### src/rtl/pulse_capture_pkg.sv
// Shared types for the one-shot pulse-width capture timer.
// Holds the capture FSM state encoding used by pulse_capture.
package pulse_capture_pkg;

    typedef enum logic [1:0] {
        ST_IDLE    = 2'd0,
        ST_ARMED   = 2'd1,
        ST_MEASURE = 2'd2
    } state_t;

    // Increment that sticks at all-ones instead of wrapping.
    function automatic logic [31:0] sat_inc(input logic [31:0] cur, input logic [31:0] max);
        return (cur == max) ? cur : cur + 32'd1;
    endfunction

endpackage

### src/rtl/pulse_capture_edge_detect.sv
// Single-bit edge detector: registers d and flags rising/falling transitions.
// Reusable across the timer library; asynchronous active-low reset.
module edge_detect (
    input  logic clock,
    input  logic reset,
    input  logic d,
    output logic rise,
    output logic fall
);

    logic d_q;

    always_ff @(posedge clock or negedge reset) begin
        if (!reset) begin
            d_q <= 1'b0;
        end else begin
            d_q <= d;
        end
    end

    assign rise = d & ~d_q;
    assign fall = ~d & d_q;

endmodule

### src/rtl/pulse_capture.sv
// One-shot pulse-width capture: once armed, measures how many cycles sig stays
// high after a rising edge and reports the width with a one-cycle done strobe.
module pulse_capture
    import pulse_capture_pkg::*;
#(
    parameter int unsigned W = 8
) (
    input  logic         clock,
    input  logic         reset,
    input  logic         arm,
    input  logic         cancel,
    input  logic         sig,
    output logic [W-1:0] value,
    output logic         done,
    output logic         busy,
    output logic         ovf
);

    state_t       state, state_next;
    logic [W-1:0] count, count_next;
    logic [W-1:0] value_next;
    logic         ovf_next;
    logic         done_next;
    logic         sat, sat_next;
    logic         rise, fall;

    edge_detect u_edge (
        .clock (clock),
        .reset (reset),
        .d     (sig),
        .rise  (rise),
        .fall  (fall)
    );

    always_ff @(posedge clock or negedge reset) begin
        if (!reset) begin
            state <= ST_IDLE;
        end else begin
            state <= state_next;
        end
    end

    always_ff @(posedge clock or negedge reset) begin
        if (!reset) begin
            count <= '0;
            value <= '0;
            ovf   <= 1'b0;
            done  <= 1'b0;
            sat   <= 1'b0;
        end else begin
            count <= count_next;
            value <= value_next;
            ovf   <= ovf_next;
            done  <= done_next;
            sat   <= sat_next;
        end
    end

    always_comb begin
        state_next = state;
        count_next = count;
        value_next = value;
        ovf_next   = ovf;
        sat_next   = sat;
        done_next  = 1'b0;
        unique case (state)
            ST_IDLE: begin
                // cancel and sig edges have no effect until armed
                if (arm) begin
                    state_next = ST_ARMED;
                end
            end
            ST_ARMED: begin
                if (cancel) begin
                    state_next = ST_IDLE;
                end else if (rise) begin
                    state_next = ST_MEASURE;
                    count_next = W'(1);
                    sat_next   = 1'b0;
                end
            end
            ST_MEASURE: begin
                if (cancel) begin
                    state_next = ST_IDLE;
                end else if (sig) begin
                    if (count == '1) begin
                        sat_next = 1'b1;
                    end
                    count_next = W'(sat_inc(32'(count), 32'(W'('1))));
                end else if (fall) begin
                    value_next = count;
                    ovf_next   = sat;
                    done_next  = 1'b1;
                    state_next = ST_IDLE;
                end
            end
            default: begin
                state_next = ST_IDLE;
            end
        endcase
    end

    assign busy = (state != ST_IDLE);

endmodule

### config.mk
export PLATFORM = ihp-sg13g2
export DESIGN_NAME = pulse_capture
export DESIGN_NICKNAME = d
export VERILOG_FILES = /design/src/rtl/pulse_capture_pkg.sv /design/src/rtl/pulse_capture_edge_detect.sv /design/src/rtl/pulse_capture.sv
export SDC_FILE = /design/constraint.sdc
export NUM_CORES = 1
export LEC_CHECK = 0
export ABC_AREA = 1
export BUFFER_PORTS_ARGS = -buffer_cell sg13g2_buf_2
export CORE_AREA = 18 18 81 84
export CTS_CLUSTER_SIZE = 8
export DETAILED_ROUTE_END_ITERATION = 7
export DIE_AREA = 0 0 99 102
export PLACE_DENSITY = 0.76
export REMOVE_ABC_BUFFERS = 1
export SLEW_MARGIN = 20
export SYNTH_ARGS = -nofsm -noshare
export SYNTH_HDL_FRONTEND = slang
export SYNTH_SLANG_ARGS = --single-unit
### constraint.sdc
create_clock -name clock -period 1.1 [get_ports clock]
set_input_delay 0.055 -clock clock [delete_from_list [all_inputs] [get_ports clock]]
set_output_delay 0.055 -clock clock [all_outputs]
set_load 0.02 [all_outputs]
== Yosys cells after proc, flatten, opt, wreduce, memory -nomap -nowiden ==
Cells that the tools add are included.

* Reduce and logical (&&, ||, !) cells: 7
* Bitwise operators: 5
* Muxes and demuxes: 23
* Add/subtract/negate cells: 1
* Eq/ne operators: 13

{| class="wikitable"
|+ Operators with widths
! kind !! number
|-
| two-way mux 8 bit || 5
|-
| case mux 8 bit (2 select lines) || 1
|-
| != test 2 bit (second input constant) || 7
|-
| two-way mux 2 bit || 6
|-
| AND reduction 6 bit || 2
|-
| two-way mux 1 bit || 9
|-
| != test 3 bit (second input constant) || 3
|-
| adder 8 x 1 -> 8 bit (second input constant) || 1
|-
| == test 8 bit (second input constant) || 1
|-
| AND reduction 4 bit || 2
|-
| case mux 2 bit (3 select lines) || 1
|-
| nonzero test 2 bit || 2
|-
| NOT 1 bit || 3
|-
| bitwise AND 1 bit || 2
|-
| == test 2 x 1 -> 1 bit (second input constant) || 1
|-
| == test 2 bit (second input constant) || 1
|-
| zero test 2 bit || 1
|-
| case mux 1 bit (2 select lines) || 1
|}

* Bits in registers: 22

== Longest topological paths before layout ==
Gate-level depths: netlist (run 1).

* Depth after elaboration: 6
* Depth in mapped cells: 10
* Gate-level depth less buffers: 9

== Cells and area by module ==
A second synthesis (run 1) with hierarchy kept.

* Cell total of the unflattened synthesis: 116
* Area total of the unflattened synthesis: 1,905.1 sq um

{| class="wikitable"
|+ Modules (own cells, without submodules)
! module !! cells each !! area an instance (sq um) !! instances
|-
| pulse_capture || 111 || 1,819.8 || 1
|-
| edge_detect || 5 || 85.3 || 1
|}

== Least setup slack after synthesis (run 1) ==
OpenSTA, ideal clock, no wires.

* Kind: register to register
* Start point: register count[0]
* End point: register count[1]
* Clock period less this slack: 1.019 ns
* Arrival: 0.901 ns
* Required time: 0.982 ns
* Path buffers: 1
* Path slack: 0.081 ns
* Cell stages (with the launch flop): 10
* Cells stage by stage: dfrbpq_1 > nand2_2 > nor3_2 > nand4_1 > nand2_2 > nand3_1 > buf_4 > nand2_2 > nand2_1 > nand2_1

* Longest elaborated chain between the ends: 5

{| class="wikitable"
|+ Ends and longest elaborated chain
! item !! line !! source
|-
| start: declaration || pulse_capture.sv:20 || <nowiki>logic [W-1:0] count, count_next;</nowiki>
|-
| start signal: assignment || pulse_capture.sv:51 || <nowiki>count <= count_next;</nowiki>
|-
| adder 8 x 1 -> 8 bit || pulse_capture_pkg.sv:13 || <nowiki>return (cur == max) ? cur : cur + 32'd1;</nowiki>
|-
| two-way mux 8 bit || pulse_capture_pkg.sv:13 ||
|-
| two-way mux 8 bit || pulse_capture.sv:85 || <nowiki>end else if (sig) begin</nowiki>
|-
| two-way mux 8 bit || pulse_capture.sv:83 || <nowiki>if (cancel) begin</nowiki>
|-
| case mux 8 bit (2 select lines) || pulse_capture.sv:66 || <nowiki>unique case (state)</nowiki>
|}

Parallel ways exist; a longest one is shown, timed or not. The select of a mux whose other input is x is not followed.
A chain may end at the register's enable or synchronous reset.

== Final worst setup path (run 1) ==
Ends and elaborated chain as after synthesis.

==> results of run 1 <==
==> repair_timing <==
item / 4_1_cts / 5_1_grt
setup buffers: 2 / 4
hold endpoints to repair: 1 / 0
gates resized for setup: 2 / 8
hold buffers: 1 / 0
pin swaps: 0 / 1
endpoints found under the setup margin: 7 / 12
==> where the power goes <==
group          internal, mW  switching (mW)  total (mW)
clock                0.0964           0.169       0.266
sequential             1.33          0.0632        1.40
combinational         0.258           0.454       0.712
==> critical path: stages, from the launching register on <==
cell and delay (ps):
dfrbpq_2 210, nand2_2 70, nor3_2 90, nand4_1 190, nand2_2 70, nand3_1 110
buf_2 140, nand3_1 60, nand2_1 50
==> registers in the layout (all words and copies together), names as in the netlist <==
name,count
count,8
done,1
ovf,1
sat,1
state,2
u_edge.d_q,1
value,8
==> metrics by stage <==
step | instance area [sq um] | power, mW | TNS [ps] | hold slack (ps) | cells
floorplan | 1890 | 1.82 | -213 | 87.2 | 116
global placement | 2140 | 2.05 | 0 | 163 | 146
detailed placement | 2140 | 2.08 | 0 | 162 | 146
CTS | 2230 | 2.35 | 0 | 72.8 | 156
global route | 2280 | 2.50 | -757 | 64.3 | 159
finish | 2280 | 2.38 | -13.8 | 78.3 | 159
==> layout make-up <==
class                           instances  share of cell area, %
Clock buffer                            5                   1.99
Clock inverter                          2                  0.477
Timing Repair Buffer                   36                   13.7
Inverter                               13                   3.34
Sequential cell                        22                   47.5
Multi-Input combinational cell         81                   33.1
==> layer usage <==
metal	vias to the layer above	track usage (%)
Metal1	483	-
Metal2	399	12.4
Metal3	33	7.66
Metal4	0	0
Metal5	-	0
==> worst max-delay path by stage <==
stage	endpoint	start	cells after the start	slack [ps]
6_report	count[1]	count[0]	8	-10
5_1_grt	count[2]	count[0]	8	-100
4_1_cts	count[1]	count[0]	8	20
3_5_place_dp	count[1]	count[3]	8	6
3_3_place_gp	count[6]	count[3]	8	60
2_1_floorplan	count[0]	count[0]	8	-30
==> layout by cell type, fill, tap and decap left out <==
cell type,Yosys,routed
nand2b_1,2,2
nand2_1,24,23
nor3_1,4,4
inv_1,11,12
nor4_2,0,1
mux2_2,1,1
dlygate4sd3_1,0,1
o21ai_1,6,6
mux2_1,4,4
dfrbpq_1,22,19
buf_2,1,24
and2_1,1,1
nand4_1,1,1
nor3_2,2,2
inv_2,2,3
dfrbpq_2,0,3
nand2_2,4,5
a21oi_1,7,7
buf_4,1,1
nand3_1,11,11
buf_1,0,15
nor2_1,13,13
==> cell families (layout without fill, tap and decap cells) <==
family / count (synthesis) / after routing / synth area share, %
flops: 22 / 22 / 55.6
mux: 5 / 5 / 4.77
compound gates: 13 / 13 / 6.08
buf+inv: 16 / 56 / 6.27
simple gates: 63 / 63 / 27.3
==> impl_metrics.toml, run 1 <==
[detailed_routing]
metal2_length_mm = 1.78
post_drt_wl_per_cell_microns = 21.4
drt_wl_total_mm = 3.40
drt_first_pass_iters = 4
vias_per_cell = 5.75
antenna_left = 0
drcViolationCount = 0
maxUsedRoutingLayer = "Metal4"
vias = 915
drt-initial-drc-count = 122
wl_metal4_microns = 184
metal3_length_mm = 1.43

[grt]
grt_use_total_pct = 4.90
grt_max_degree = 9
grt_pass1_vias = 949
antenna_found_initial = 0
grt_pass1_wl_mm = 5.41
overflow = 0

[sta]
finalCriticalPeriod_ps = 1110
final-max-slew-violation-count = 0
min_period_over_period_pct = 101
max-slew-margin-rel_pct = 90.9
skew_ps = 11.1
rsz0062_at_grt = "yes"
drv_fanout = 0
finalWorstSetupSlack_ps = -13.3
fmax_mhz = 898
hold_viol_final = 0
worst_pin_slew_ps = 229
setup_violations = 2

[setup_path]
r2r-end = "count[1]"
reg2reg_depth = 8
start_kind = "flip-flop"
critPathMaxFanout = 7
required_ps = 1190
regToRegSetupSlack_ps = -10
path_class = "reg -> reg"
worst_r2r_startpoint = "count[0]"
end_kind = "flip-flop"
arrival_ps = 1200

[cells_and_area]
final_layout_size_suffix_gt1_share_pct = 25.2
fin_nets = 164
diodes = 0
final_core_util_pct = 56.9
regArea_sq_um = 1080
fillers = 229
syn2layout_area_growth_pct = 17.7
multi_input_area_sq_um = 755

[yosys]
ys_seq_area_share_pct = 55.6
netlist_instances = 119
ys_types = 20
netlist.area_leader.share_pct = 55.6
ys_seq_elements = 22
synthTopCellsByArea = "dfrbpq_1, nand2_1, nand3_1"
yosys_warnings = 1
synth_common_cells = "nand2_1, dfrbpq_1, nor2_1, inv_1, nand3_1"
yosys.area.top_type = "dfrbpq_1"
syn_area_per_cell_sq_um = 16.3
synth_area_sq_um = 1940
ys.flop_type = "dfrbpq_1"
yosysMostFrequentCell = "nand2_1"

[pwr]
peakVddDrop_mv = 11.2
p_leak_nw = 117
p_per_area_nw_per_um2 = 1040

[clocking]
cts_tree = "built"
clk_pin_slew_ps = 70
cts_buffer_depth = 2
cts_sinks = 22
cts-root-buf = "buf_2"
htree_levels = 2
clk_latency_ps = 200
cts_inserted_buffers = 5

[floorplan]
die_w_microns = 99
core-area_sq_um = 4010
die_h_microns = 102
num_tap_cells = 0
initial_core_util_pct = 48.4
rows = 17
io_pins = 16
dieArea_sq_um = 10100

[run_status]
violations = "negative setup slack"
status = "finished with violations"

[placed_design]
place_ws_ps = 5.58
gp_congestion = 0.506
portBuffers = 15
hpwl_mm = 2.35

[job]
drv_cap = 0

[worst_hold_path]
hold_path_class = "in -> async"
Power figures use the tool's default switching activity.
==> run 2, diff against run 1 <==
--- a/config.mk
+++ b/config.mk
@@ -11,9 +11,11 @@
 export CTS_CLUSTER_SIZE = 8
 export DETAILED_ROUTE_END_ITERATION = 7
 export DIE_AREA = 0 0 99 102
+export MAX_ROUTING_LAYER = Metal4
 export PLACE_DENSITY = 0.76
 export REMOVE_ABC_BUFFERS = 1
-export SLEW_MARGIN = 20
+export SLEW_MARGIN = 10
 export SYNTH_ARGS = -nofsm -noshare
 export SYNTH_HDL_FRONTEND = slang
 export SYNTH_SLANG_ARGS = --single-unit
+export TNS_END_PERCENT = 100
==> run 2 against run 1 <==
Compared with the run above: the flow now finishes without violations; via count is 0.22% higher; fmax is 3.8% higher; worst hold slack hardly changed; worst setup slack better by 41 ps; non-clock buffer count is 1 higher; sequential power hardly changed; clock skew is 1.0 ps higher; utilization is 1.5 points higher; highest routed layer unchanged; critical endpoint unchanged; routed wire length is 0.18% higher.
==> impl_metrics.toml, run 2 (same netlist as run 1, synthesis figures left out) <==
[setup_path]
cp_num_buf_inv = 1
regToRegSetupSlack_ps = 30
crit_chain = "nand2_2 > nor3_2 > nand4_1 > nand2_2 > nand3_1 > buf_2 > nand3_1 > nand2_1"
crit_start = "count[0]"
critPathMaxFanout = 7
worstSetupEndpoint = "count[1]"
arrival_ps = 1160
critPathTopFamily = "simple AND/OR/NAND/NOR gates"
r2r-end = "count[1]"
worst_r2r_startpoint = "count[0]"
critical-path-slowest-cell = "dfrbpq_2"
reg2reg_depth = 8
end_kind = "flip-flop"
start_kind = "flip-flop"
path_class = "reg -> reg"
required_ps = 1190
worst-path-stages = 8
max_stage_delay_ps = 210

[placed_design]
portBuffers = 15
gp_congestion = 0.628
hpwl_mm = 2.35
place_ws_ps = 5.58
dp.cells = 146

[grt]
antenna_found_initial = 0
grt_pass1_vias = 953
grt_use_total_pct = 6.80
grt_pass1_wl_mm = 5.44
grt_max_degree = 9
overflow = 0

[floorplan]
core-area_sq_um = 4010
dieArea_sq_um = 10100
num_tap_cells = 0
initial_core_util_pct = 48.4
rows = 17
die_h_microns = 102
die_w_microns = 99
io_pins = 16

[cells_and_area]
reg.largest.list = "count (8), value (8), state (2)"
layout_common_cells = "buf_2, dfrbpq_1, nand2_2, buf_1"
finalNonFillerCells = 160
regArea_sq_um = 1080
syn2layout_area_growth_pct = 20.9
final_layout_size_suffix_gt1_share_pct = 32.5
fin_nets = 165
diodes = 0
layout_commonest_cell = "buf_2"
fillers = 225
final_core_util_pct = 58.5
multi_input_area_sq_um = 791

[detailed_routing]
vias = 917
post_drt_wl_per_cell_microns = 21.3
vias_per_cell = 5.73
antenna_left = 0
drt_wl_total_mm = 3.40
drcViolationCount = 0
drt_first_pass_iters = 4
drt-initial-drc-count = 113

[pwr]
p_per_area_nw_per_um2 = 1050
peakVddDrop_mv = 10.3
total_power_mw = 2.47
p_leak_nw = 114

[sta]
rsz0062_at_grt = "yes"
fin_setup_tns_ps = 0
drv_fanout = 0
worst_pin_slew_ps = 227
min_period_over_period_pct = 97.5
setup_violations = 0
final-max-slew-violation-count = 0
finalWorstSetupSlack_ps = 27.6
fmax_mhz = 933
finalCriticalPeriod_ps = 1070
skew_ps = 12.1
max-slew-margin-rel_pct = 90.9
hold_viol_final = 0

[clocking]
clk_pin_slew_ps = 70
cts_buffer_depth = 2
cts-root-buf = "buf_2"
clk_latency_ps = 200
htree_levels = 2
cts_inserted_buffers = 5
cts_tree = "built"
cts_sinks = 22

[worst_hold_path]
hold_path_class = "in -> async"

[run_status]
status = "finished clean"

[job]
drv_cap = 0
run 2: changes by cell type in the layout (fill, tap and decap cells not counted):
cell,previous run,this run
buf_1,15,14
buf_2,24,25
buf_8,0,1
nand2_1,23,13
nand2_2,5,15
run 2: through the flow:
stage | hold slack [ps] | area, sq um
final | 77.9 | 2340
after global routing | 60.1 | 2340
after CTS | 72.8 | 2230
after detailed placement | 162 | 2140
after global placement | 163 | 2140
after floorplan | 87.2 | 1890
run 2: how the worst min path moves through the flow:
stage | start | endpoint | depth (start not counted)
4_1_cts | reset | u_edge.d_q | 1
2_1_floorplan | sig | u_edge.d_q | 0
3_5_place_dp | sig | u_edge.d_q | 1
6_report | reset | u_edge.d_q | 1
3_3_place_gp | sig | u_edge.d_q | 1
5_1_grt | reset | u_edge.d_q | 1
run 2: what timing repair did:
item,CTS,global route
endpoints found under the hold margin,1,0
resized for setup,2,19
endpoints found under the setup margin,7,12
hold buffers,1,0
pin swaps,0,6
setup buffers,2,5
run 2: layout make-up:
class	count	area share, %
inverters	13	3.25
clock buffers	5	1.93
flip-flops and latches	22	46.2
clock inverters	2	0.464
repair buffers	37	14.4
multi-input cells	81	33.7
run 2: report_power, final:
| group | internal [mW] | switching (mW) |
|---|---|---|
| Clock | 0.0963 | 0.167 |
| Sequential | 1.33 | 0.0623 |
| Combinational | 0.323 | 0.489 |
run 2: metal layers:
metal   global-route usage [%]  up-vias  wire length, microns  part of all wire (%)
Metal3                    7.58       31                  1400                    41
Metal1                       -      485                     -                     -
Metal5                       -        -                     0                     0
Metal4                       0        0                   165                   4.8
Metal2                    12.6      401                  1830                    54
==> run 3, diff against run 2 <==
--- a/config.mk
+++ b/config.mk
@@ -12,10 +12,11 @@
 export DETAILED_ROUTE_END_ITERATION = 7
 export DIE_AREA = 0 0 99 102
 export MAX_ROUTING_LAYER = Metal4
-export PLACE_DENSITY = 0.76
+export PLACE_DENSITY = 0.75
 export REMOVE_ABC_BUFFERS = 1
 export SLEW_MARGIN = 10
 export SYNTH_ARGS = -nofsm -noshare
 export SYNTH_HDL_FRONTEND = slang
+export SYNTH_HIERARCHICAL = 1
 export SYNTH_SLANG_ARGS = --single-unit
 export TNS_END_PERCENT = 100
==> run 3 against run 2 <==
Compared with the run above: total power decreased by 34%; synthesized cell count decreased by 2.5%; fmax grew 4.8%; via count fell by 6.8%; worst setup slack improved by 49 ps; non-clock buffer count is 5 lower; largest power group unchanged; die area is the same; design area fell by 5.3%; count of clock-buffer cells in the layout is the same; largest cell class unchanged; sequential share of layout area up 2.4 points.
==> impl_metrics.toml, run 3 <==
[run_status]
status = "finished clean"

[yosys]
synth_simple_gate_area_share_pct = 26.7
synthTopCellsByArea = "dfrbpq_1, nand2_1, mux2_1"
ys_seq_elements = 22
synth_area_sq_um = 1910
syn_area_per_cell_sq_um = 16.4
synthMuxAreaShare_pct = 5.81
ys_types = 19
ys_seq_area_share_pct = 56.6
ys.flop_type = "dfrbpq_1"
netlist.area_leader.share_pct = 56.6
yosysMostFrequentCell = "nand2_1"
synth_compound_area_share_pct = 4.29
netlist_instances = 116
synth_comb_area_leader = "simple AND/OR/NAND/NOR gates"
synth_common_cells = "nand2_1, dfrbpq_1, inv_1, nor2_1, nand3_1"
yosys_warnings = 4
synth-xor-area-share_pct = 0
yosys.area.top_type = "dfrbpq_1"

[detailed_routing]
drt_wl_total_mm = 3.10
drcViolationCount = 0
vias = 855
drt_first_pass_iters = 4
post_drt_wl_per_cell_microns = 20.4
antenna_left = 0
drt-initial-drc-count = 62
vias_per_cell = 5.63

[sta]
fmax_mhz = 977
finalWorstSetupSlack_ps = 76.9
final-max-slew-violation-count = 0
skew_ps = 4.64
min_period_over_period_pct = 93.0
setup_violations = 0
hold_slack_ps = 52.1
hold_viol_final = 0
worst_pin_slew_ps = 210
drv_fanout = 0
finalCriticalPeriod_ps = 1020
max-slew-margin-rel_pct = 91.6

[cells_and_area]
fin_nets = 157
reg.largest.list = "count (8), value (8), state (2)"
regArea_sq_um = 1080
layout_common_cells = "nand2_1, buf_2, dfrbpq_1, inv_1, buf_1"
multi_input_area_sq_um = 711
syn2layout_area_growth_pct = 16.5
final_layout_size_suffix_gt1_share_pct = 23.0
diodes = 0
fillers = 237

[setup_path]
worst_r2r_startpoint = "count[2]"
crit_start = "count[2]"
end_kind = "flip-flop"
critPathMaxFanout = 4
regToRegSetupSlack_ps = 80
start_kind = "flip-flop"
path_class = "reg -> reg"
arrival_ps = 1110
required_ps = 1180

[grt]
metal4_usage_pct = 0
grt_use_total_pct = 6.75
antenna_found_initial = 0
grt_pass1_vias = 887
busiest_layer = "Metal2"
grt_pass1_wl_mm = 5.31
grt_max_degree = 9
metal3_usage_pct = 7.25
overflow = 0
gr-usage-metal2_pct = 12.9

[placed_design]
gp_congestion = 0.570
place_ws_ps = 37.9
portBuffers = 15
hpwl_mm = 2.40

[pwr]
peakVddDrop_mv = 4.96
p_leak_nw = 119
p_per_area_nw_per_um2 = 741

[clocking]
cts-root-buf = "buf_2"
cts_buffer_depth = 2
cts_sinks = 22
htree_levels = 2
clk_pin_slew_ps = 60
clk_latency_ps = 200
cts_tree = "built"
cts_inserted_buffers = 5

[floorplan]
core-area_sq_um = 4010
dieArea_sq_um = 10100
die_w_microns = 99
io_pins = 16
num_tap_cells = 0
initial_core_util_pct = 47.5
die_h_microns = 102
rows = 17

[job]
drv_cap = 0

[worst_hold_path]
hold_path_class = "in -> async"
run 3: metal layers:
layer / wire, microns / share of wire [%] / vias up
Metal2: 1700 / 55 / 358
Metal3: 1260 / 40 / 33
Metal4: 153 / 4.9 / 0
Metal1: - / - / 464
Metal5: 0 / 0 / -
run 3: worst max-delay path, stage by stage (launching register included):
cell	delay, ps
dfrbpq_2	210
nand3_1	110
nor3_2	110
buf_2	110
nand2_1	70
inv_1	60
nor2_1	40
nor3_1	90
nand2_1	80
nand2_1	40
run 3: cell type report:
type	instances	area share, %
Clock buffer	5	2.04
Clock inverter	2	0.491
Inverter	16	4.09
Multi-Input combinational cell	75	32.1
Sequential cell	22	48.7
Timing Repair Buffer	32	12.7
run 3: report_power, final:
part / total (mW) / internal [mW] / switching (mW)
Sequential: 1.17 / 1.15 / 0.0208
Clock: 0.258 / 0.0962 / 0.162
Combinational: 0.212 / 0.0748 / 0.137
Total: 1.64 / 1.32 / 0.320
run 3: timing repair:
item	in CTS	in global routing
setup endpoints to repair	0	16
gates resized for setup	0	7
hold endpoints to repair	1	0
setup buffers	0	2
hold buffers	1	0
run 3: cells by family after synthesis:
logic type	after synthesis
multiplexers	6
AND/OR/NAND/NOR	60
flip-flops	22
buffers and inverters	19
AO/OA/AOI/OAI	9
run 3: path summary, 6_finish.rpt:
check	to	cells past startpoint
setup / recovery	count[6]	9
hold / removal	count[7]	1
setup reg to reg	count[6]	9
hold reg to reg	value[6]	2
max in group asynchronous	count[4]	2
min in group clock	sat	4
run 3: through the flow:
step	TNS, ps	util [%]	std cells	instance area [sq um]	power [mW]
floorplan	-127	-	113	1870	1.31
global placement	0	52.5	142	2110	1.39
detailed placement	0	52.5	142	2110	1.40
CTS	0	54.3	150	2180	1.65
global route	-81.5	55.3	152	2220	1.72
finish	0	55.3	152	2220	1.64
